**src/rtl/mlp_pkg.sv**
```systemverilog
// rtl/mlp_pkg.sv - shared widths, address field offsets and sequencer state encoding
//
// Purpose: common constants for the MLP layer sequencer and its index counter.
//   Address layout is {layer[1:0], neuron[3:0], in_idx[9:0]}; the bias memory
//   only looks at the upper {layer, neuron} field (bits [15:10]).
// Ports: none (package).

package mlp_pkg;

  localparam int ADDR_W     = 16;
  localparam int LAYER_W    = 2;
  localparam int NEURON_W   = 4;
  localparam int IDX_W      = 10;
  localparam int IDX_LSB    = 0;
  localparam int NEURON_LSB = 10;
  localparam int LAYER_LSB  = 14;
  localparam int MAX_LAYERS = 4;
  localparam int ACT_ADDR_W = LAYER_W + NEURON_W;
  localparam int STATE_W    = 3;

  typedef logic [STATE_W-1:0] state_t;

  localparam logic [STATE_W-1:0] S_IDLE = 3'd0;
  localparam logic [STATE_W-1:0] S_MAC  = 3'd1;
  localparam logic [STATE_W-1:0] S_BIAS = 3'd2;
  localparam logic [STATE_W-1:0] S_ADD  = 3'd3;
  localparam logic [STATE_W-1:0] S_WB   = 3'd4;
  localparam logic [STATE_W-1:0] S_FIN  = 3'd5;

  // Builds the packed weight/bias address from its three fields.
  function automatic logic [ADDR_W-1:0] pack_addr(
    input logic [LAYER_W-1:0]  layer,
    input logic [NEURON_W-1:0] neuron,
    input logic [IDX_W-1:0]    in_idx
  );
    logic [ADDR_W-1:0] a;
    a = '0;
    a[LAYER_LSB  +: LAYER_W]  = layer;
    a[NEURON_LSB +: NEURON_W] = neuron;
    a[IDX_LSB    +: IDX_W]    = in_idx;
    return a;
  endfunction

endpackage

```
**src/rtl/mlp_idx_counter.sv**
```systemverilog
// rtl/mlp_idx_counter.sv - nested input/neuron/layer index counter with terminal flags
//
// Purpose: holds the k (input index), n (neuron) and l (layer) counters of the
//   sequencer. Terminal-count flags are looked up from the packed per-layer
//   LAYER_IN / LAYER_OUT parameters using the current layer.
// Ports:
//   clk_i      in   clock
//   reset_i    in   synchronous active-high reset, clears all counters
//   clr_i      in   clear all counters (pass start / pass end)
//   inc_k_i    in   advance the input index
//   adv_i      in   move to the next neuron, or the next layer after the last neuron
//   k_o        out  input index
//   n_o        out  neuron index
//   l_o        out  layer index
//   k_last_o   out  k is the last input of the current layer
//   n_last_o   out  n is the last neuron of the current layer
//   l_last_o   out  l is the last layer

module mlp_idx_counter
  import mlp_pkg::*;
#(
  parameter int unsigned                  N_LAYERS  = 3,
  parameter logic [N_LAYERS*IDX_W-1:0]    LAYER_IN  = {10'd2, 10'd2, 10'd2},
  parameter logic [N_LAYERS*NEURON_W-1:0] LAYER_OUT = {4'd1, 4'd2, 4'd2}
) (
  input  logic                clk_i,
  input  logic                reset_i,
  input  logic                clr_i,
  input  logic                inc_k_i,
  input  logic                adv_i,
  output logic [IDX_W-1:0]    k_o,
  output logic [NEURON_W-1:0] n_o,
  output logic [LAYER_W-1:0]  l_o,
  output logic                k_last_o,
  output logic                n_last_o,
  output logic                l_last_o
);

  logic [IDX_W-1:0]    k_q, k_d;
  logic [NEURON_W-1:0] n_q, n_d;
  logic [LAYER_W-1:0]  l_q, l_d;
  logic [IDX_W-1:0]    k_lim;
  logic [NEURON_W-1:0] n_lim;

  // Per-layer sizes for the layer currently being walked.
  always_comb begin
    k_lim = '0;
    n_lim = '0;
    for (int j = 0; j < int'(N_LAYERS); j++) begin
      if (l_q == LAYER_W'(j)) begin
        k_lim = LAYER_IN[j*IDX_W +: IDX_W];
        n_lim = LAYER_OUT[j*NEURON_W +: NEURON_W];
      end
    end
  end

  assign k_last_o = (k_q == k_lim - IDX_W'(1));
  assign n_last_o = (n_q == n_lim - NEURON_W'(1));
  assign l_last_o = (l_q == LAYER_W'(N_LAYERS - 1));

  // Advancing past the last neuron of the last layer holds the counters;
  // the FSM never asks for that and clears them on the way back to idle.
  always_comb begin
    k_d = k_q;
    n_d = n_q;
    l_d = l_q;
    if (clr_i) begin
      k_d = '0;
      n_d = '0;
      l_d = '0;
    end else if (adv_i) begin
      k_d = '0;
      if (!n_last_o) begin
        n_d = n_q + NEURON_W'(1);
      end else if (!l_last_o) begin
        n_d = '0;
        l_d = l_q + LAYER_W'(1);
      end
    end else if (inc_k_i) begin
      k_d = k_q + IDX_W'(1);
    end
  end

  always_ff @(posedge clk_i) begin
    if (reset_i) begin
      k_q <= '0;
      n_q <= '0;
      l_q <= '0;
    end else begin
      k_q <= k_d;
      n_q <= n_d;
      l_q <= l_d;
    end
  end

  assign k_o = k_q;
  assign n_o = n_q;
  assign l_o = l_q;

endmodule

```
**src/rtl/mlp_layer_sequencer.sv**
```systemverilog
// rtl/mlp_layer_sequencer.sv - sequences one MLP inference pass over layers, neurons and inputs
//
// Purpose: walks every (layer, neuron, input) triple, drives the shared
//   weight/bias address and strobes the MAC, bias-add and activation-write
//   datapath. Neurons are processed strictly one after another, so a layer only
//   reads activations after the previous layer's final write.
// Ports:
//   clk_i        in   1   clock, rising edge
//   reset_i      in   1   synchronous active-high reset; aborts a pass immediately
//   start_i      in   1   start a pass; only sampled while idle
//   busy_o       out  1   pass in progress (not asserted in the done cycle)
//   done_o       out  1   one-cycle pulse after the last activation write
//   mem_addr_o   out  16  {layer, neuron, in_idx} weight/bias address
//   mac_clr_o    out  1   clear accumulator, with the first mac_en of a neuron
//   mac_en_o     out  1   weight/input at memory outputs valid, accumulate
//   bias_add_o   out  1   bias value valid, add to accumulator
//   act_we_o     out  1   write ReLU(accumulator) to the activation buffer
//   act_addr_o   out  6   activation write address {layer, neuron}

module mlp_layer_sequencer
  import mlp_pkg::*;
#(
  parameter int unsigned                  N_LAYERS  = 3,
  parameter logic [N_LAYERS*IDX_W-1:0]    LAYER_IN  = {10'd2, 10'd2, 10'd2},
  parameter logic [N_LAYERS*NEURON_W-1:0] LAYER_OUT = {4'd1, 4'd2, 4'd2}
) (
  input  logic                  clk_i,
  input  logic                  reset_i,
  input  logic                  start_i,
  output logic                  busy_o,
  output logic                  done_o,
  output logic [ADDR_W-1:0]     mem_addr_o,
  output logic                  mac_clr_o,
  output logic                  mac_en_o,
  output logic                  bias_add_o,
  output logic                  act_we_o,
  output logic [ACT_ADDR_W-1:0] act_addr_o
);

  // Parameter legality. Field widths already cap inputs at 1023 and neurons at 15.
  if (N_LAYERS < 1 || N_LAYERS > MAX_LAYERS) begin : g_bad_layers
    $error("mlp_layer_sequencer: N_LAYERS must be 1..4");
  end
  for (genvar g = 0; g < int'(N_LAYERS); g++) begin : g_chk
    if (LAYER_IN[g*IDX_W +: IDX_W] == '0) begin : g_bad_in
      $error("mlp_layer_sequencer: LAYER_IN entry must be 1..1023");
    end
    if (LAYER_OUT[g*NEURON_W +: NEURON_W] == '0) begin : g_bad_out
      $error("mlp_layer_sequencer: LAYER_OUT entry must be 1..15");
    end
  end

  state_t state_q, state_d;
  logic   mac_en_q, mac_en_d;
  logic   mac_clr_q, mac_clr_d;

  logic                cnt_clr;
  logic                cnt_inc_k;
  logic                cnt_adv;
  logic [IDX_W-1:0]    k;
  logic [NEURON_W-1:0] n;
  logic [LAYER_W-1:0]  l;
  logic                k_last;
  logic                n_last;
  logic                l_last;

  mlp_idx_counter #(
    .N_LAYERS  (N_LAYERS),
    .LAYER_IN  (LAYER_IN),
    .LAYER_OUT (LAYER_OUT)
  ) u_idx (
    .clk_i    (clk_i),
    .reset_i  (reset_i),
    .clr_i    (cnt_clr),
    .inc_k_i  (cnt_inc_k),
    .adv_i    (cnt_adv),
    .k_o      (k),
    .n_o      (n),
    .l_o      (l),
    .k_last_o (k_last),
    .n_last_o (n_last),
    .l_last_o (l_last)
  );

  always_comb begin
    state_d   = state_q;
    cnt_clr   = 1'b0;
    cnt_inc_k = 1'b0;
    cnt_adv   = 1'b0;
    case (state_q)
      S_IDLE: begin
        if (start_i) begin
          state_d = S_MAC;
          cnt_clr = 1'b1;
        end
      end
      S_MAC: begin
        if (k_last) begin
          state_d = S_BIAS;
        end else begin
          cnt_inc_k = 1'b1;
        end
      end
      S_BIAS: state_d = S_ADD;
      S_ADD:  state_d = S_WB;
      S_WB: begin
        if (n_last && l_last) begin
          state_d = S_FIN;
        end else begin
          cnt_adv = 1'b1;
          state_d = S_MAC;
        end
      end
      S_FIN: begin
        state_d = S_IDLE;
        cnt_clr = 1'b1;
      end
      default: state_d = S_IDLE;
    endcase
  end

  // The weight memory answers one cycle after an address is presented, so the
  // MAC strobes are the "address valid" condition delayed by one cycle. That
  // puts the final mac_en of a neuron in the BIAS cycle.
  assign mac_en_d  = (state_q == S_MAC);
  assign mac_clr_d = (state_q == S_MAC) && (k == '0);

  always_ff @(posedge clk_i) begin
    if (reset_i) begin
      state_q   <= S_IDLE;
      mac_en_q  <= 1'b0;
      mac_clr_q <= 1'b0;
    end else begin
      state_q   <= state_d;
      mac_en_q  <= mac_en_d;
      mac_clr_q <= mac_clr_d;
    end
  end

  // BIAS presents the {layer, neuron} field so the registered bias memory
  // output is ready in ADD; the address is then held through WB.
  always_comb begin
    mem_addr_o = '0;
    case (state_q)
      S_MAC:               mem_addr_o = pack_addr(l, n, k);
      S_BIAS, S_ADD, S_WB: mem_addr_o = pack_addr(l, n, '0);
      default:             mem_addr_o = '0;
    endcase
  end

  assign busy_o     = (state_q != S_IDLE) && (state_q != S_FIN);
  assign done_o     = (state_q == S_FIN);
  assign mac_en_o   = mac_en_q;
  assign mac_clr_o  = mac_clr_q;
  assign bias_add_o = (state_q == S_ADD);
  assign act_we_o   = (state_q == S_WB);
  assign act_addr_o = (state_q == S_WB) ? {l, n} : '0;

endmodule

```
**config.mk**
```make
export PLATFORM = asap7
export DESIGN_NAME = mlp_layer_sequencer
export DESIGN_NICKNAME = d
export VERILOG_FILES = /design/src/rtl/mlp_pkg.sv /design/src/rtl/mlp_idx_counter.sv /design/src/rtl/mlp_layer_sequencer.sv
export SDC_FILE = /design/constraint.sdc
export NUM_CORES = 1
export LEC_CHECK = 0
export ABC_AREA = 1
export BUFFER_PORTS_ARGS = -buffer_cell BUFx2_ASAP7_75t_R
export CORE_MARGIN = 1
export CORE_UTILIZATION = 51
export CORNER = BC
export CTS_CLUSTER_DIAMETER = 50
export CTS_CLUSTER_SIZE = 12
export DETAILED_ROUTE_END_ITERATION = 12
export PLACE_DENSITY = 0.7
export SLEW_MARGIN = 20
export SYNTH_ARGS = -nofsm -noshare
export SYNTH_HDL_FRONTEND = slang
export SYNTH_SLANG_ARGS = --single-unit
export TNS_END_PERCENT = 20
```
**constraint.sdc**
```tcl
# times in ps, capacitances in fF
create_clock -name clk_i -period 240 [get_ports clk_i]
set_input_delay 0 -clock clk_i [delete_from_list [all_inputs] [get_ports clk_i]]
set_output_delay 0 -clock clk_i [all_outputs]
set_load 5 [all_outputs]
```
**asap7_excerpts/config.mk**
```make
# Some lines of asap7/config.mk
# A value set with ?= is a default, which the design's own settings replace.
export DONT_USE_CELLS          = *x1p*_ASAP7* *xp*_ASAP7*
export DONT_USE_CELLS          += SDF* ICG*
export IO_PLACER_H             ?= M4
export IO_PLACER_V             ?= M5
export MIN_ROUTING_LAYER       ?= M2
export MIN_CLK_ROUTING_LAYER   ?= M4
export MAX_ROUTING_LAYER       ?= M7
```
**asap7_excerpts/tech.lef**
```lef
# Some lines of asap7/lef/asap7_tech_1x_201209.lef
LAYER M2
  TYPE ROUTING ;
  DIRECTION HORIZONTAL ;
  WIDTH 0.018 ;
  PITCH 0.045 0.036 ;
END M2
LAYER M3
  TYPE ROUTING ;
  DIRECTION VERTICAL ;
  PITCH 0.036 ;
  WIDTH 0.018 ;
END M3
LAYER M4
  TYPE ROUTING ;
  DIRECTION HORIZONTAL ;
  PITCH 0.048 ;
  WIDTH 0.024 ;
END M4
LAYER M5
  TYPE ROUTING ;
  DIRECTION VERTICAL ;
  PITCH 0.048 ;
  WIDTH 0.024 ;
END M5
LAYER M6
  TYPE ROUTING ;
  DIRECTION HORIZONTAL ;
  PITCH 0.064 ;
  WIDTH 0.032 ;
END M6
LAYER M7
  TYPE ROUTING ;
  DIRECTION VERTICAL ;
  PITCH 0.064 ;
  WIDTH 0.032 ;
  TYPE ROUTING ;
  DIRECTION VERTICAL ;
END M7
# Some lines of asap7/lef/asap7sc7p5t_28_R_1x_220121a.lef
SITE asap7sc7p5t
  CLASS CORE ;
  SIZE 0.054 BY 0.270 ;
END asap7sc7p5t
```
**asap7_excerpts/setRC.tcl**
```tcl
# Some lines of asap7/setRC.tcl
# kohm/um and fF/um, for estimates until the routed wires are extracted.
set_layer_rc -layer M2 -resistance 4.62311E-02 -capacitance 1.84542E-01
set_layer_rc -layer M3 -resistance 3.63251E-02 -capacitance 1.53955E-01
set_layer_rc -layer M4 -resistance 2.03083E-02 -capacitance 1.89434E-01
set_layer_rc -layer M5 -resistance 1.93005E-02 -capacitance 1.71593E-01
set_layer_rc -layer M6 -resistance 1.18619E-02 -capacitance 1.76146E-01
set_layer_rc -layer M7 -resistance 1.25311E-02 -capacitance 1.47030E-01
set_wire_rc -signal -resistance 3.23151E-02 -capacitance 1.73323E-01
set_wire_rc -clock -resistance 5.13971E-02 -capacitance 1.44549E-01
```
**asap7_excerpts/cells.lib**
```liberty
/* Parts of the Liberty data used for synthesis and timing (excerpt, values as in the source).
   Cells: for some kinds of gate, the type with the most instances after synthesis of run 1. Some
   cells of the worst setup path after layout of run 1 are included. Delay tables are given for some
   arcs of that path. The other tables are samples, cut to their first index points. Units and
   nominal conditions, the same in each file, are given once. Everything else is left out. */
/* asap7/lib/NLDM/asap7sc7p5t_AO_RVT_FF_nldm_211120.lib.gz */
library (asap7sc7p5t_AO_RVT_FF_nldm_211120) {
  delay_model : table_lookup;
  capacitive_load_unit (1,ff);
  leakage_power_unit : "1pW";
  time_unit : "1ps";
  voltage_unit : "1V";
  nom_temperature : 0;
  nom_voltage : 0.77;
  operating_conditions (PVT_0P77V_0C) {
    process : 1;
    temperature : 0;
    voltage : 0.77;
  }
  cell (AOI21x1_ASAP7_75t_R) {
    area : 0.11664;
    leakage_power () {
      value : 80.7926;
    }
    pin (Y) {
      direction : output;
      function : "(!A1 * !B) + (!A2 * !B)";
      max_capacitance : 23.04;
    }
    pin (A1) {
      direction : input;
      capacitance : 1.23979;
    }
    pin (A2) {
      direction : input;
      capacitance : 1.08977;
    }
    pin (B) {
      direction : input;
      capacitance : 1.24162;
    }
  }
}
/* asap7/lib/NLDM/asap7sc7p5t_INVBUF_RVT_FF_nldm_220122.lib.gz */
library (asap7sc7p5t_INVBUF_RVT_FF_nldm_211120) {
  lu_table_template (delay_template_7x7_x1) {
    variable_1 : input_net_transition;
    variable_2 : total_output_net_capacitance;
  }
  cell (BUFx2_ASAP7_75t_R) {
    area : 0.0729;
    pin (Y) {
      direction : output;
      function : "A";
      max_capacitance : 92.16;
      timing () {
        related_pin : "A";
        timing_sense : positive_unate;
        timing_type : combinational;
        cell_fall (delay_template_7x7_x1) {
          index_1 ("5, 10, 20, 40, 80, 160, 320");
          index_2 ("1.44, 2.88, 5.76, 11.52, 23.04, 46.08, 92.16");
          values ( \
            "13.3951, 15.6055, 19.421, 26.363, 39.8217, 66.6058, 120.096", \
            "15.033, 17.2451, 21.0313, 27.9712, 41.4448, 68.2199, 121.71", \
            "18.1586, 20.3794, 24.1683, 31.066, 44.5322, 71.325, 124.821", \
            "22.9131, 25.2633, 29.1814, 36.1697, 49.6531, 76.4239, 129.922", \
            "29.5341, 32.0679, 36.0939, 43.2757, 56.7233, 83.4518, 136.725", \
            "38.7051, 41.5085, 45.8997, 53.2235, 66.7106, 93.3994, 146.873", \
            "51.8613, 55.0698, 59.9474, 67.7138, 81.4166, 108.192, 161.789" \
          );
        }
      }
    }
    pin (A) {
      direction : input;
      capacitance : 0.577042;
    }
  }
  cell (INVx1_ASAP7_75t_R) {
    area : 0.04374;
    leakage_power () {
      value : 32.6162;
    }
    pin (Y) {
      direction : output;
      function : "!A";
      max_capacitance : 46.08;
    }
    pin (A) {
      direction : input;
      capacitance : 0.683716;
    }
  }
}
/* asap7/lib/NLDM/asap7sc7p5t_SIMPLE_RVT_FF_nldm_211120.lib.gz */
library (asap7sc7p5t_SIMPLE_RVT_FF_nldm_250407) {
  lu_table_template (delay_template_7x7) {
    variable_1 : input_net_transition;
    variable_2 : total_output_net_capacitance;
  }
  power_lut_template (power_template_7x7) {
    variable_1 : input_transition_time;
    variable_2 : total_output_net_capacitance;
  }
  cell (AND3x1_ASAP7_75t_R) {
    area : 0.08748;
    pin (Y) {
      direction : output;
      function : "(A * B * C)";
      max_capacitance : 46.08;
      timing () {
        related_pin : "A";
        timing_sense : positive_unate;
        timing_type : combinational;
        cell_rise (delay_template_7x7) {
          index_1 ("5, 10, 20, 40, 80, 160, 320");
          index_2 ("0.72, 1.44, 2.88, 5.76, 11.52, 23.04, 46.08");
          values ( \
            "16.0344, 18.6404, 23.0903, 31.0843, 46.3355, 76.5464, 136.823", \
            "17.3127, 19.9042, 24.3472, 32.3537, 47.6155, 77.8285, 138.107", \
            "19.8466, 22.4517, 26.9087, 34.9106, 50.1874, 80.3965, 140.697", \
            "23.2598, 25.891, 30.4629, 38.6268, 53.9673, 84.1819, 144.492", \
            "28.0943, 30.7526, 35.2763, 43.4149, 58.9087, 89.3045, 149.595", \
            "34.8629, 37.6854, 42.2992, 50.426, 65.7889, 96.2693, 156.899", \
            "44.3464, 47.5245, 52.4611, 60.7998, 76.2058, 106.644, 167.15" \
          );
        }
      }
    }
    pin (A) {
      direction : input;
      capacitance : 0.653322;
    }
    pin (B) {
      direction : input;
      capacitance : 0.612447;
    }
    pin (C) {
      direction : input;
      capacitance : 0.645417;
    }
  }
  cell (NAND2x1_ASAP7_75t_R) {
    area : 0.08748;
    cell_leakage_power : 73.0228;
    leakage_power () {
      value : 73.0228;
    }
    pin (Y) {
      direction : output;
      function : "(!A) + (!B)";
      max_capacitance : 46.08;
    }
    pin (A) {
      direction : input;
      capacitance : 1.07898;
    }
    pin (B) {
      direction : input;
      capacitance : 1.08055;
    }
  }
  cell (NOR2x1_ASAP7_75t_R) {
    area : 0.08748;
    cell_leakage_power : 45.8729;
    leakage_power () {
      value : 45.8729;
    }
    pin (Y) {
      direction : output;
      function : "(!A * !B)";
      max_capacitance : 46.08;
      internal_power () {
        related_pin : "B";
        rise_power (power_template_7x7) {
          index_1 ("5, 10, 20");
          index_2 ("0.72, 1.44");
          values ( \
            "0.582777, 0.596245", \
            "0.567803, 0.578972", \
            "0.565157, 0.570824" \
          );
        }
      }
    }
    pin (A) {
      direction : input;
      capacitance : 1.08944;
    }
    pin (B) {
      direction : input;
      capacitance : 1.10419;
    }
  }
}
/* asap7/lib/NLDM/asap7sc7p5t_SEQ_RVT_FF_nldm_220123.lib */
library (asap7sc7p5t_SEQ_RVT_FF_nldm_220123) {
  lu_table_template (delay_template_7x7) {
    variable_1 : input_net_transition;
    variable_2 : total_output_net_capacitance;
  }
  power_lut_template (passive_power_template_7x1) {
    variable_1 : input_transition_time;
  }
  cell (DFFHQNx1_ASAP7_75t_R) {
    area : 0.2916;
    leakage_power () {
      value : 150.698;
    }
    pin (QN) {
      direction : output;
      function : "IQN";
      max_capacitance : 46.08;
      timing () {
        related_pin : "CLK";
        timing_sense : non_unate;
        timing_type : rising_edge;
        cell_rise (delay_template_7x7) {
          index_1 ("5, 10, 20, 40, 80, 160, 320");
          index_2 ("0.72, 1.44, 2.88, 5.76, 11.52, 23.04, 46.08");
          values ( \
            "33.7549, 37.0862, 42.5329, 51.6495, 67.6078, 98.0141, 158.312", \
            "35.3278, 38.6193, 44.0722, 53.2093, 69.1807, 99.5755, 159.863", \
            "37.8917, 41.225, 46.6707, 55.7888, 71.7458, 102.15, 162.447", \
            "41.5975, 44.9369, 50.3807, 59.4977, 75.4545, 105.863, 166.15", \
            "46.4214, 49.7606, 55.2055, 64.3239, 80.2705, 110.691, 170.977", \
            "52.6827, 56.0193, 61.4665, 70.5944, 86.5556, 116.977, 177.287", \
            "60.1412, 63.481, 68.9239, 78.0464, 94.0076, 124.42, 184.711" \
          );
        }
      }
    }
    pin (CLK) {
      direction : input;
      capacitance : 0.52201;
      internal_power () {
        when : "(!D * !QN)";
        fall_power (passive_power_template_7x1) {
          index_1 ("5, 10");
          values ( \
            "0.729938, 0.724046" \
          );
        }
      }
    }
    pin (D) {
      direction : input;
      capacitance : 0.62135;
    }
    ff (IQN,IQNN) {
      clocked_on : "CLK";
      next_state : "!D";
    }
  }
}
```
======== Yosys cells after proc, flatten, opt, wreduce, memory -nomap -nowiden ========
Index checks and enable logic that the tools add are counted.
cells by class
  add/subtract/negate cells ............... 5
  equality and inequality tests ........... 13
  mux-type cells .......................... 20
  bitwise operators ....................... 1
  reduce and logical (&&, ||, !) cells .... 13
operators with widths
  cell                     count
  $pmux W16 S2             1
  $pmux W3 S5              1
  $mux W2                  6
  $add A10 B1 Y10 const B  1
  $eq A10 B10 Y1           1
  $logic_not A10 Y1        1
  $mux W3                  3
  $mux W4                  2
  $eq A3 B2 Y1 const B     2
  $eq A3 B3 Y1 const B     2
  $mux W6                  1
  $reduce_or A3 Y1         2
  $sub A2 B1 Y3 const B    2
  $mux W1                  5
  $add A4 B1 Y4 const B    1
  $eq A4 B4 Y1             1
  $ne A2 B2 Y1 const B     2
  $reduce_and A2 Y1        2
  $eq A3 B1 Y1 const B     1
  $logic_and A1 B1 Y1      3
  $logic_not A3 Y1         1
  $ne A3 B3 Y1 const B     1
  $reduce_and A3 Y1        1
  $reduce_bool A3 Y1       1
  8 further kinds          8
word-level totals
  bits in registers ....................... 21
  bits of input ports ..................... 3
  output and inout port bits .............. 28

======== Logic depth before layout (Yosys ltp) ========
Gate-level depths: netlist of run 1.
  word-level depth ........................ 10
  depth in mapped cells ................... 9
  depth with buffers taken out ............ 8

======== By module ========
Synthesis of run 1 repeated with hierarchy kept, for this count alone.
second synthesis, totals
  cells, all modules ...................... 202
  area total of the unflattened synthesis .. 23.299 sq um
modules (own cells, without submodules)
  module               instances  seq. area each (sq um)  cells each  area an instance (sq um)
  mlp_idx_counter      1          4.666                   127         15.149
  mlp_layer_sequencer  1          1.458                   75          8.150

======== Least setup slack after synthesis of run 1 ========
No wires, ideal clock.
  path kind ............................... flip-flop to flip-flop
  from .................................... reg state_q[1]
  to ...................................... reg u_idx.k_q[6] (netlist: u_idx.k_o[6])
  data arrival time ....................... 173.1 ps
  cell stages (with the launch flop) ...... 9
  slack ................................... 52.4 ps
  cells stage by stage .................... DFFHQNx1 > INVx1 > NOR2x1 > NAND2x1 > NOR2x1 > AND2x2 > NAND2x1 > NOR2x1 > NOR3x2
between the ends
  longest elaborated chain between the ends .. 3
  elaborated cells between the ends (all ways) .. 8
  classes of those cells .................. 3 x eq/ne; 3 x mux; 2 x reduce/logical
RTL lines
  element                                                  line                        RTL
  start: declaration                                       mlp_layer_sequencer.sv:53   state_t state_q, state_d;
  start signal: assignment                                 mlp_layer_sequencer.sv:134  state_q <= state_d;
  $eq A3 B3 Y1 / $logic_not A3 Y1 (equally long branches)  mlp_layer_sequencer.sv:90   case (state_q)
  $pmux W1 S2 / $mux W1 (equally long branches)            mlp_layer_sequencer.sv:90
  $reduce_or A3 Y1 (no source line)                        n/a
  end signal: assignment                                   mlp_idx_counter.sv:90       k_q <= k_d;
  end: declaration                                         mlp_idx_counter.sv:39       logic [IDX_W-1:0] k_q, k_d;
Parallel ways exist; a longest one is shown, timed or not.
A chain may end at the register's enable or synchronous reset.

======== Worst setup path after layout of run 1 ========
  from .................................... reg state_q[2]
  to ...................................... out mem_addr_o[14]
between the ends
  longest elaborated chain between the ends .. 3
  elaborated cells between the ends (all ways) .. 6
  classes of those cells .................. 4 x eq/ne; 1 x mux; 1 x reduce/logical
RTL lines
  element                                              line                        RTL
  $eq A3 B2 Y1 / $eq A3 B3 Y1 (equally long branches)  mlp_layer_sequencer.sv:144  case (state_q)
  $reduce_or A3 Y1                                     mlp_layer_sequencer.sv:144
  $pmux W16 S2 (*)                                     mlp_layer_sequencer.sv:144
  end: declaration                                     mlp_layer_sequencer.sv:32   output logic [ADDR_W-1:0] mem_addr_o,
Every way passes the cells marked *; elsewhere a longest branch is shown, timed or not.

======== The excerpt's cells in the synthesized netlist of run 1 ========
instances and area
  cell              count  area (sq um)
  NOR2x1            42     3.674
  NAND2x1           31     2.712
  INVx1             26     1.137
  DFFHQNx1          21     6.124
  AOI21x1           17     1.983
  AND3x1            9      0.787
  BUFx2             4      0.292
  other types (17)  65     7.800
  total             215    24.509

======== Worst setup path after layout of run 1, arc by arc ========
Loads are pin plus wire capacitance. Wire resistance can move a delay away from a plain table lookup.
start of the path
  path kind ............................... flip-flop to output port
  launch clock arrival .................... 35.4 ps
arcs
  cell      timing arc  edge in and out  wire delay to the input (ps)  input transition (ps)  fanout  output load (fF)  arc delay (ps)
  DFFHQNx1  CLK -> QN   rise -> rise     0.0                           26.9                   4       5.40              55.7
  INVx4     A -> Y      rise -> fall     0.4                           41.2                   4       3.35              9.5
  AND3x1    A -> Y      fall -> fall     0.2                           12.6                   11      9.58              32.3
  INVx1     A -> Y      fall -> rise     0.5                           53.2                   2       1.81              18.9
  AND3x1    A -> Y      rise -> rise     0.1                           23.3                   6       7.89              40.6
  NOR2x1    B -> Y      rise -> fall     1.2                           53.1                   1       0.66              11.8
  BUFx2     A -> Y      fall -> fall     0.1                           16.6                   1       5.17              22.0
end of the path
  data arrival time ....................... 229.3 ps
  data required time ...................... 240.0 ps
  slack ................................... 10.7 ps

==> results of run 1 <==
==> power groups by stage <==
stage / Combinational [W] / Sequential, W / Clock (W)
after CTS: 0.0000942 / 0.000146 / 0.0000660
after floorplan: 0.0000856 / 0.000149 / 0
final: 0.0000931 / 0.000146 / 0.0000649
after global placement: 0.0000924 / 0.000151 / 0
after global routing: 0.0000975 / 0.000146 / 0.0000688
after detailed placement: 0.0000925 / 0.000151 / 0
==> per-stage QoR <==
step	total power, W	setup slack, ps	util	area (sq um)
final	0.000304	10.7	0.602	27.9
after global routing	0.000313	0.666	0.602	27.9
after CTS	0.000306	9.01	0.602	27.9
after detailed placement	0.000244	41.1	0.589	27.3
after global placement	0.000244	41.6	0.589	27.3
after floorplan	0.000235	52.4	-	24.5
==> registers in the layout, indices dropped and copies added (netlist names) <==
name       flops
mac_clr_o      1
u_idx.n_o      4
u_idx.k_o     10
state_q        3
mac_en_o       1
u_idx.l_o      2
==> cells by family after synthesis <==
| logic type | after synthesis | share of synthesized area |
|---|---|---|
| buffers and inverters | 43 | 0.102 |
| AND/OR/NAND/NOR | 106 | 0.424 |
| flip-flops | 21 | 0.250 |
| XOR/XNOR | 8 | 0.0523 |
| AO/OA/AOI/OAI | 37 | 0.172 |
==> worst max-delay path by stage <==
stage / cells after the start / start / to / slack [ps]
after global routing: 6 / state_q[2]$_SDFFE_PP0P_ / mem_addr_o[12] / 0.7
after detailed placement: 7 / state_q[1]$_SDFFE_PP0P_ / u_idx.k_o[2]$_SDFFE_PP0P_ / 41
after global placement: 8 / u_idx.k_o[6]$_SDFFE_PP0P_ / state_q[1]$_SDFFE_PP0P_ / 42
after CTS: 6 / state_q[2]$_SDFFE_PP0P_ / mem_addr_o[14] / 9
final: 6 / state_q[2]$_SDFFE_PP0P_ / mem_addr_o[14] / 11
after floorplan: 8 / state_q[1]$_SDFFE_PP0P_ / u_idx.k_o[6]$_SDFFE_PP0P_ / 52
==> critical path, cell delays in order (launching register included) <==
cell and delay, ps:
DFFHQNx1 56, INVx4 10, AND3x1 32, INVx1 19
AND3x1 41, NOR2x1 12, BUFx2 22
==> per-layer routing <==
metal	up-vias	track usage	part of all wire
M1	716	-	-
M2	876	0.141	0.39
M3	71	0.144	0.50
M4	16	0.0257	0.084
M5	0	0.0231	0.032
M6	0	0	0
M7	-	0	0
==> cell type report <==
class	instances	area share
Clock buffer	4	0.0105
Timing Repair Buffer	35	0.0921
Tap cell	50	0.0523
Sequential cell	21	0.220
Multi-Input combinational cell	151	0.570
Inverter	32	0.0555
==> what timing repair did <==
item | in CTS | in global routing
hold endpoints to repair | 8 | 0
gates resized for setup | 0 | 0
hold buffers | 4 | 0
==> placed cells by master (no fill, tap or decap), types with 3 or more instances in the layout <==
cell type / instances
NAND3x1: 5
INVx2: 4
NOR2x1: 42
OAI21x1: 9
INVx1: 26
BUFx2: 38
OA21x2: 3
AO21x1: 6
AOI21x1: 17
DFFHQNx1: 21
NAND2x1: 31
AND3x1: 9
AND2x2: 10
XOR2x2: 8
==> results.yml, run 1 <==
drt:
  post-route-drc-count: 0
  dr_wl_m4_um: 34
  drt_pass1_iterations: 3
  ant_nets: 0
  routed-via-count: 1679
  m2_length_um: 156
  dr.first_iter.drc_count: 3
  wl_m3_um: 201
  wire_per_inst_um: 1.38
  drt_wl_total_um: 405
  via_per_inst: 5.73
cts:
  ctsLongestPathBuffers: 2
  htree_levels: 1
  cts_tree: "done"
  clkLatencyLatePin_ps: 36
  clkTransAtPathRegs_ps: 27
  cts_made_buffers: 3
  cts-root-buf: "BUFx2"
  cts_setup_buffers: 0
  cts.sinks: 21
power_and_ir_drop:
  p_switching_w: 0.000113
  swShare: 0.372
  pwr-share-clk: 0.214
  leakage_nw: 16.3
  seqPwrFrac: 0.480
  p_per_area_mw_per_mm2: 10900
  vdd_drop_max_v: 0.00312
  comb_power_share: 0.306
  p_int_w: 0.000191
global_route:
  grt_start_max_net_pins: 17
  grt.total_usage: 0.0689
  grt_overflow: 0
  first_global_vias: 1633
  grt_pass1_wl_um: 693
cells_and_area:
  stdcell_count: 293
  nNetsFinal: 247
  syn2layout_area_growth_pct: 13.7
  diodes: 0
  seqCellArea_sq_um: 6.12
  multi_input_area_sq_um: 15.9
  drive_gt1_frac: 0.300
  fill_cells: 292
critical_path:
  cp_data_arrival_time_ps: 229
  r2r_slack_ps: 39
  r2r_start: "state_q[1]$_SDFFE_PP0P_"
  path_max_fanout: 11
  rr_endpoint: "u_idx.k_o[7]$_SDFFE_PP0P_"
  crit_path_start_kind: "register"
  endpoint_kind: "primary output"
  critical_path_required_ps: 240
  worstSetupPathType: "register to primary output"
  worstRegToRegCells: 7
synth:
  synthFlopType: "DFFHQNx1"
  synth.most_common_cell: "NOR2x1"
  yosys_register_bits: 21
  synth_cell_types: 24
  netlist_top_cells_count: "NOR2x1 (42), NAND2x1 (31), INVx1 (26)"
  synth_warnings: 1
  synth.largest_area_cell: "DFFHQNx1"
  synthesis.nets: 218
  seq_area_frac_synth: 0.250
  post-synth-top-area-fraction: 0.250
  async_reset_ff_frac: 0
  synth_area_sq_um: 24.5
  avgSynthCellArea_sq_um: 0.114
  netlist_top_cells_area: "DFFHQNx1 (25%), NOR2x1 (15%), NAND2x1 (11%)"
  netlist_instances: 215
place:
  dp_cells: 285
  place_congestion: 0.514
  portBuffers: 30
  dp_hpwl_um: 322
status:
  status: "completed"
worst_hold_path:
  hold-path-cell-count: 4
  hp-class: "input pin to register"
  worstHoldStart: "reset_i"
  min_to: "mac_en_o$_SDFF_PP0_"
sta:
  slew_violations: 0
  rsz0062_at_grt: "false"
  fmax_mhz: 4360
  hold_slack_ps: 1.68
  worst_clock_skew_ps: 2.82
  finalCriticalPeriod_ps: 229
  period_share: 0.955
  maxSlewHeadroom: 0.795
  tns_ps: 0
  worst_pin_slew_ps: 65.5
  hold_viol: 0
  finalSetupViolCount: 0
die:
  die_x_um: 8.93
  dieArea_sq_um: 79.8
  initial_core_util: 0.529
  core.rowCount: 25
  coreArea_sq_um: 46.3
  die_y_um: 8.93
  num_io_pins: 31
run:
  maxCapViolCount: 0
(Power assumes the default switching activity.)
==> run 2: changes to the inputs <==
--- a/config.mk
+++ b/config.mk
@@ -10,9 +10,11 @@
 export CORE_MARGIN = 1
 export CORE_UTILIZATION = 51
 export CORNER = BC
+export CTS_BUF_LIST = BUFx16f_ASAP7_75t_R
 export CTS_CLUSTER_DIAMETER = 50
 export CTS_CLUSTER_SIZE = 12
 export DETAILED_ROUTE_END_ITERATION = 12
+export HOLD_SLACK_MARGIN = 5.0
 export PLACE_DENSITY = 0.7
 export SLEW_MARGIN = 20
 export SYNTH_ARGS = -nofsm -noshare
==> run 2 against run 1 <==
Against the previous run:
- worst hold slack gained 6.3 ps
- routed wire length grew 2.2%
- first-iteration DRC count stayed put
- count of clock-buffer cells in the layout shrank 1
- combinational power barely moved
- final area rose by 2.6%
- largest cell class unchanged
- largest power group is now clock
- power increased by 35%
- critical path depth is the same
- die area is the same
- setup slack gained 10 ps
- non-clock buffer count unchanged
==> results.yml, run 2 (synthesis results as in run 1) <==
status:
  status: "completed"
sta:
  hold_viol: 0
  maxSlewHeadroom: 0.792
  tns_ps: 0
  worst_clock_skew_ps: 1.40
  period_share: 0.912
  finalCriticalPeriod_ps: 219
  slew_violations: 0
  rsz0062_at_grt: "false"
  fmax_mhz: 4570
  finalSetupViolCount: 0
  worst_pin_slew_ps: 66.7
critical_path:
  cp_common_cell: "AND3x1"
  crit_path_start_kind: "register"
  cpPeakStageDelay_ps: 51
  slowest_stage: "DFFHQNx1"
  cp_data_arrival_time_ps: 219
  critical_path_required_ps: 240
  crit_chain: "INVx4 -> AND3x1 -> INVx1 -> AND3x1 -> NOR2x1 -> BUFx2"
  path_max_fanout: 11
  endpoint_kind: "primary output"
  worstSetupPathType: "register to primary output"
  cp_top_family: "simple AND/OR/NAND/NOR gates"
  crit_buf_inv: 3
cts:
  cts_tree: "done"
  cts_setup_buffers: 0
  cts-resized-gates: 0
  clkLatencyLatePin_ps: 29
  htree_levels: 1
  cts_made_buffers: 3
  ctsLongestPathBuffers: 2
  clkTransAtPathRegs_ps: 9
  cts-root-buf: "BUFx16f"
  cts.sinks: 21
drt:
  wl_m3_um: 208
  post-route-drc-count: 0
  routed-via-count: 1711
  dr.first_iter.drc_count: 3
  wire_per_inst_um: 1.41
  dr_wl_m4_um: 33
  m2_length_um: 158
  drt_wl_total_um: 414
  via_per_inst: 5.84
  ant_nets: 0
  drt_pass1_iterations: 2
global_route:
  grt_overflow: 0
  m4_usage: 0.0289
  m2_usage: 0.142
  busiest_layer: "M3"
  grt_pass1_wl_um: 706
  first_global_vias: 1646
  use_m3: 0.150
  grt.total_usage: 0.0717
  grt_start_max_net_pins: 17
worst_hold_path:
  hp-class: "input pin to register"
cells_and_area:
  syn2layout_area_growth_pct: 16.6
  multi_input_area_sq_um: 15.9
  final_cell_mix: "NOR2x1 (42), BUFx2 (34), NAND2x1 (31), INVx1 (27), DFFHQNx1 (21)"
  final_core_util: 0.617
  drive_gt1_frac: 0.296
  stdcell_count: 293
  layout_commonest_cell: "NOR2x1"
  fill_cells: 289
  diodes: 0
  nNetsFinal: 247
  largest_reg_flops: 10
  seqCellArea_sq_um: 6.12
die:
  num_io_pins: 31
  dieArea_sq_um: 79.8
  coreArea_sq_um: 46.3
  initial_core_util: 0.529
  die_x_um: 8.93
  die_y_um: 8.93
  core.rowCount: 25
power_and_ir_drop:
  p_per_area_mw_per_mm2: 14400
  leakage_nw: 17.1
  vdd_drop_max_v: 0.00428
place:
  portBuffers: 30
  dp_cells: 285
  place_congestion: 0.514
  dp_hpwl_um: 322
run:
  maxCapViolCount: 0
==> run 2: cell types whose count changed in the layout (fill, tap and decap cells not counted) <==
cell and delta:
BUFx2 -4, BUFx16f +3, INVx1 +1
==> run 2: worst paths after layout <==
kind	from	endpoint	slack, ps	cells past startpoint
min	start_i	state_q[0]$_SDFFE_PP0P_	8	5
max	state_q[2]$_SDFFE_PP0P_	mem_addr_o[14]	21	6
max reg2reg	state_q[1]$_SDFFE_PP0P_	u_idx.k_o[7]$_SDFFE_PP0P_	42	7
min reg2reg	u_idx.n_o[0]$_SDFFE_PP0P_	u_idx.n_o[0]$_SDFFE_PP0P_	52	1
==> run 2: power by group <==
| part | switching (W) | internal, W |
|---|---|---|
| combinational | 0.0000640 | 0.0000292 |
| clock | 0.0000537 | 0.000115 |
| sequential | 0.00000663 | 0.000141 |
==> run 2: stage by stage <==
stage               instance area [sq um]  worst slack [ps]  hold slack [ps]  power [W]
global route                         28.6              12.7             11.1   0.000420
CTS                                  28.6              19.7             8.31   0.000412
detailed placement                   27.3              41.1             18.8   0.000244
finish                               28.6              21.2             7.97   0.000410
global placement                     27.3              41.6             18.6   0.000244
floorplan                            24.5              52.4            -2.45   0.000235
==> run 2: worst reg2reg max path, stage delays in order, from the launching register on <==
cell	delay [ps]
DFFHQNx1	47
INVx1	16
NOR2x1	11
NAND2x1	18
BUFx3	32
AOI21x1	38
NAND2x1	12
AOI21x1	10
==> run 2: what timing repair did <==
item,CTS,global route
setup endpoints to repair,0,0
endpoints found under the hold margin,6,0
hold buffers,4,0
==> run 2: cell type report <==
type,instances,share of cell area
clock inverters,1,0.00153
flip-flops and latches,21,0.214
inverters,32,0.0541
well taps,50,0.0510
multi-input cells,151,0.556
repair buffers,35,0.0898
clock buffers,3,0.0337
==> run 2: layer usage <==
metal	share of wire	vias up
M7	0	-
M6	0	0
M5	0.034	0
M4	0.080	19
M3	0.50	69
M2	0.38	906
M1	-	717
==> run 3: changes to the inputs <==
--- a/config.mk
+++ b/config.mk
@@ -7,6 +7,7 @@
 export LEC_CHECK = 0
 export ABC_AREA = 1
 export BUFFER_PORTS_ARGS = -buffer_cell BUFx2_ASAP7_75t_R
+export CORE_ASPECT_RATIO = 0.7
 export CORE_MARGIN = 1
 export CORE_UTILIZATION = 51
 export CORNER = BC
==> run 3 against run 2 <==
Against the previous run:
- sequential power hardly changed
- non-clock buffer count is 1 higher
- sequential share of layout area is 0.099 points higher
- clock skew is 1.0 ps higher
- setup slack worse by 0.58 ps
- final cell count is 2.4% lower
- first-iteration DRC count grew to 11 times the previous value
- power is 0.66% higher
- final area is 0.46% lower
- worst hold slack worse by 3.1 ps
==> results.yml, run 3 (synthesis results as in run 1) <==
drt:
  routed-via-count: 1676
  wire_per_inst_um: 1.48
  post-route-drc-count: 0
  dr.first_iter.drc_count: 32
  via_per_inst: 5.86
  ant_nets: 0
  drt_wl_total_um: 423
  drt_pass1_iterations: 3
power_and_ir_drop:
  p_per_area_mw_per_mm2: 14500
  p_int_w: 0.000288
  seqPwrFrac: 0.359
  finalPower_w: 0.000413
  leakage_nw: 17.2
  pwr-share-clk: 0.408
  comb_power_share: 0.233
  swShare: 0.303
  vdd_drop_max_v: 0.00654
  p_switching_w: 0.000125
sta:
  period_share: 0.914
  maxSlewHeadroom: 0.788
  hold_slack_ps: 4.88
  slew_violations: 0
  rsz0062_at_grt: "false"
  finalCriticalPeriod_ps: 219
  finalSetupViolCount: 0
  tns_ps: 0
  fmax_mhz: 4560
  worst_clock_skew_ps: 2.42
  hold_viol: 0
  worst_pin_slew_ps: 67.8
cts:
  cts-resized-gates: 0
  clkLatencyLatePin_ps: 30
  cts_made_buffers: 3
  cts_tree: "done"
  ctsLongestPathBuffers: 2
  clkTransAtPathRegs_ps: 9
  htree_levels: 1
  cts.sinks: 21
  cts-root-buf: "BUFx16f"
cells_and_area:
  largest_reg_flops: 10
  nNetsFinal: 248
  final_cell_mix: "NOR2x1 (42), BUFx2 (34), NAND2x1 (31), INVx1 (26), DFFHQNx1 (21)"
  syn2layout_area_growth_pct: 16.1
  postLayoutCellArea_sq_um: 28.4
  diodes: 0
  drive_gt1_frac: 0.303
  layout_commonest_cell: "NOR2x1"
die:
  core.rowCount: 21
  die_y_um: 7.80
  num_io_pins: 31
  coreArea_sq_um: 46.5
  initial_core_util: 0.527
  die_x_um: 10.3
  dieArea_sq_um: 80.2
critical_path:
  slowest_stage: "DFFHQNx1"
  crit_path_start_kind: "register"
  cp_data_arrival_time_ps: 219
  cp.depth: 6
  crit_buf_inv: 3
  crit_chain: "INVx4 -> AND3x1 -> INVx1 -> AND3x1 -> NOR2x1 -> BUFx2"
  cpPeakStageDelay_ps: 52
  worstSetupPathType: "register to primary output"
  worstRegToRegCells: 8
  critical_path_required_ps: 240
  path_max_fanout: 11
  cp_top_family: "simple AND/OR/NAND/NOR gates"
  endpoint_kind: "primary output"
  cp_common_cell: "AND3x1"
place:
  portBuffers: 30
  dpl_cell_area_sq_um: 27.1
  dp_hpwl_um: 339
  place_congestion: 0.511
worst_hold_path:
  hold-path-cell-count: 4
  hp-class: "input pin to register"
status:
  status: "completed"
global_route:
  first_global_vias: 1550
  grt_start_max_net_pins: 13
  grt_overflow: 0
  grt.total_usage: 0.0688
  grt_pass1_wl_um: 708
run:
  maxCapViolCount: 0
## run 3: changes by cell type in the layout (fill, tap and decap cells not counted), sizes merged
cell,previous run,this run
BUF,38,39
## run 3: timing repair
action / CTS / global route
setup buffers: 0 / 0
hold buffers: 4 / 0
endpoints found under the hold margin: 4 / 0
## run 3: metrics by stage
stage	cells	util	setup slack, ps
2_1_floorplan	215	-	52.4
3_3_place_gp	278	0.583	42.0
3_5_place_dp	278	0.583	41.9
4_1_cts	286	0.611	18.6
5_1_grt	286	0.611	12.4
6_report	286	0.611	20.6
## run 3: final timing paths
| check | start | endpoint | slack [ps] |
|---|---|---|---|
| hold / removal | reset_i | state_q[2]$_SDFFE_PP0P_ | 5 |
| hold reg to reg | u_idx.n_o[0]$_SDFFE_PP0P_ | u_idx.n_o[0]$_SDFFE_PP0P_ | 52 |
| setup / recovery | state_q[2]$_SDFFE_PP0P_ | mem_addr_o[13] | 21 |
| setup reg to reg | u_idx.k_o[6]$_SDFFE_PP0P_ | state_q[1]$_SDFFE_PP0P_ | 45 |
## run 3: worst register-to-register path: cells and delay by family (launching register included)
| kind | cells | stage delay (ps) |
|---|---|---|
| and+or+nand+nor | 5 | 80 |
| buffers and inverters | 1 | 10 |
| DFF | 1 | 51 |
| AOI/OAI and AO/OA | 2 | 46 |
## run 3: power groups by stage
stage               sequential (W)  clock, W  combinational, W
floorplan                 0.000149         0         0.0000856
detailed placement        0.000151         0         0.0000952
global placement          0.000151         0         0.0000948
CTS                       0.000148  0.000171         0.0000973
global route              0.000148  0.000175          0.000100
finish                    0.000148  0.000168         0.0000963
## run 3: layout make-up
| cell class | instances | area (sq um) |
|---|---|---|
| inverters | 32 | 1.55 |
| fillers | 291 | 18.1 |
| repair buffers | 36 | 2.65 |
| flip-flops and latches | 21 | 6.12 |
| clock inverters | 1 | 0.0583 |
| clock buffers | 3 | 0.962 |
| multi-input cells | 151 | 15.9 |
| well taps | 42 | 1.22 |
## run 3: layer usage
| metal | track usage | up-vias | share of wire | routed length (um) |
|---|---|---|---|---|
| M1 | - | 718 | - | - |
| M3 | 0.121 | 65 | 0.42 | 176 |
| M6 | 0 | 0 | 0 | 0 |
| M4 | 0.0240 | 22 | 0.054 | 23 |
| M5 | 0.0198 | 0 | 0.040 | 17 |
| M7 | 0 | - | 0 | 0 |
| M2 | 0.172 | 871 | 0.48 | 205 |
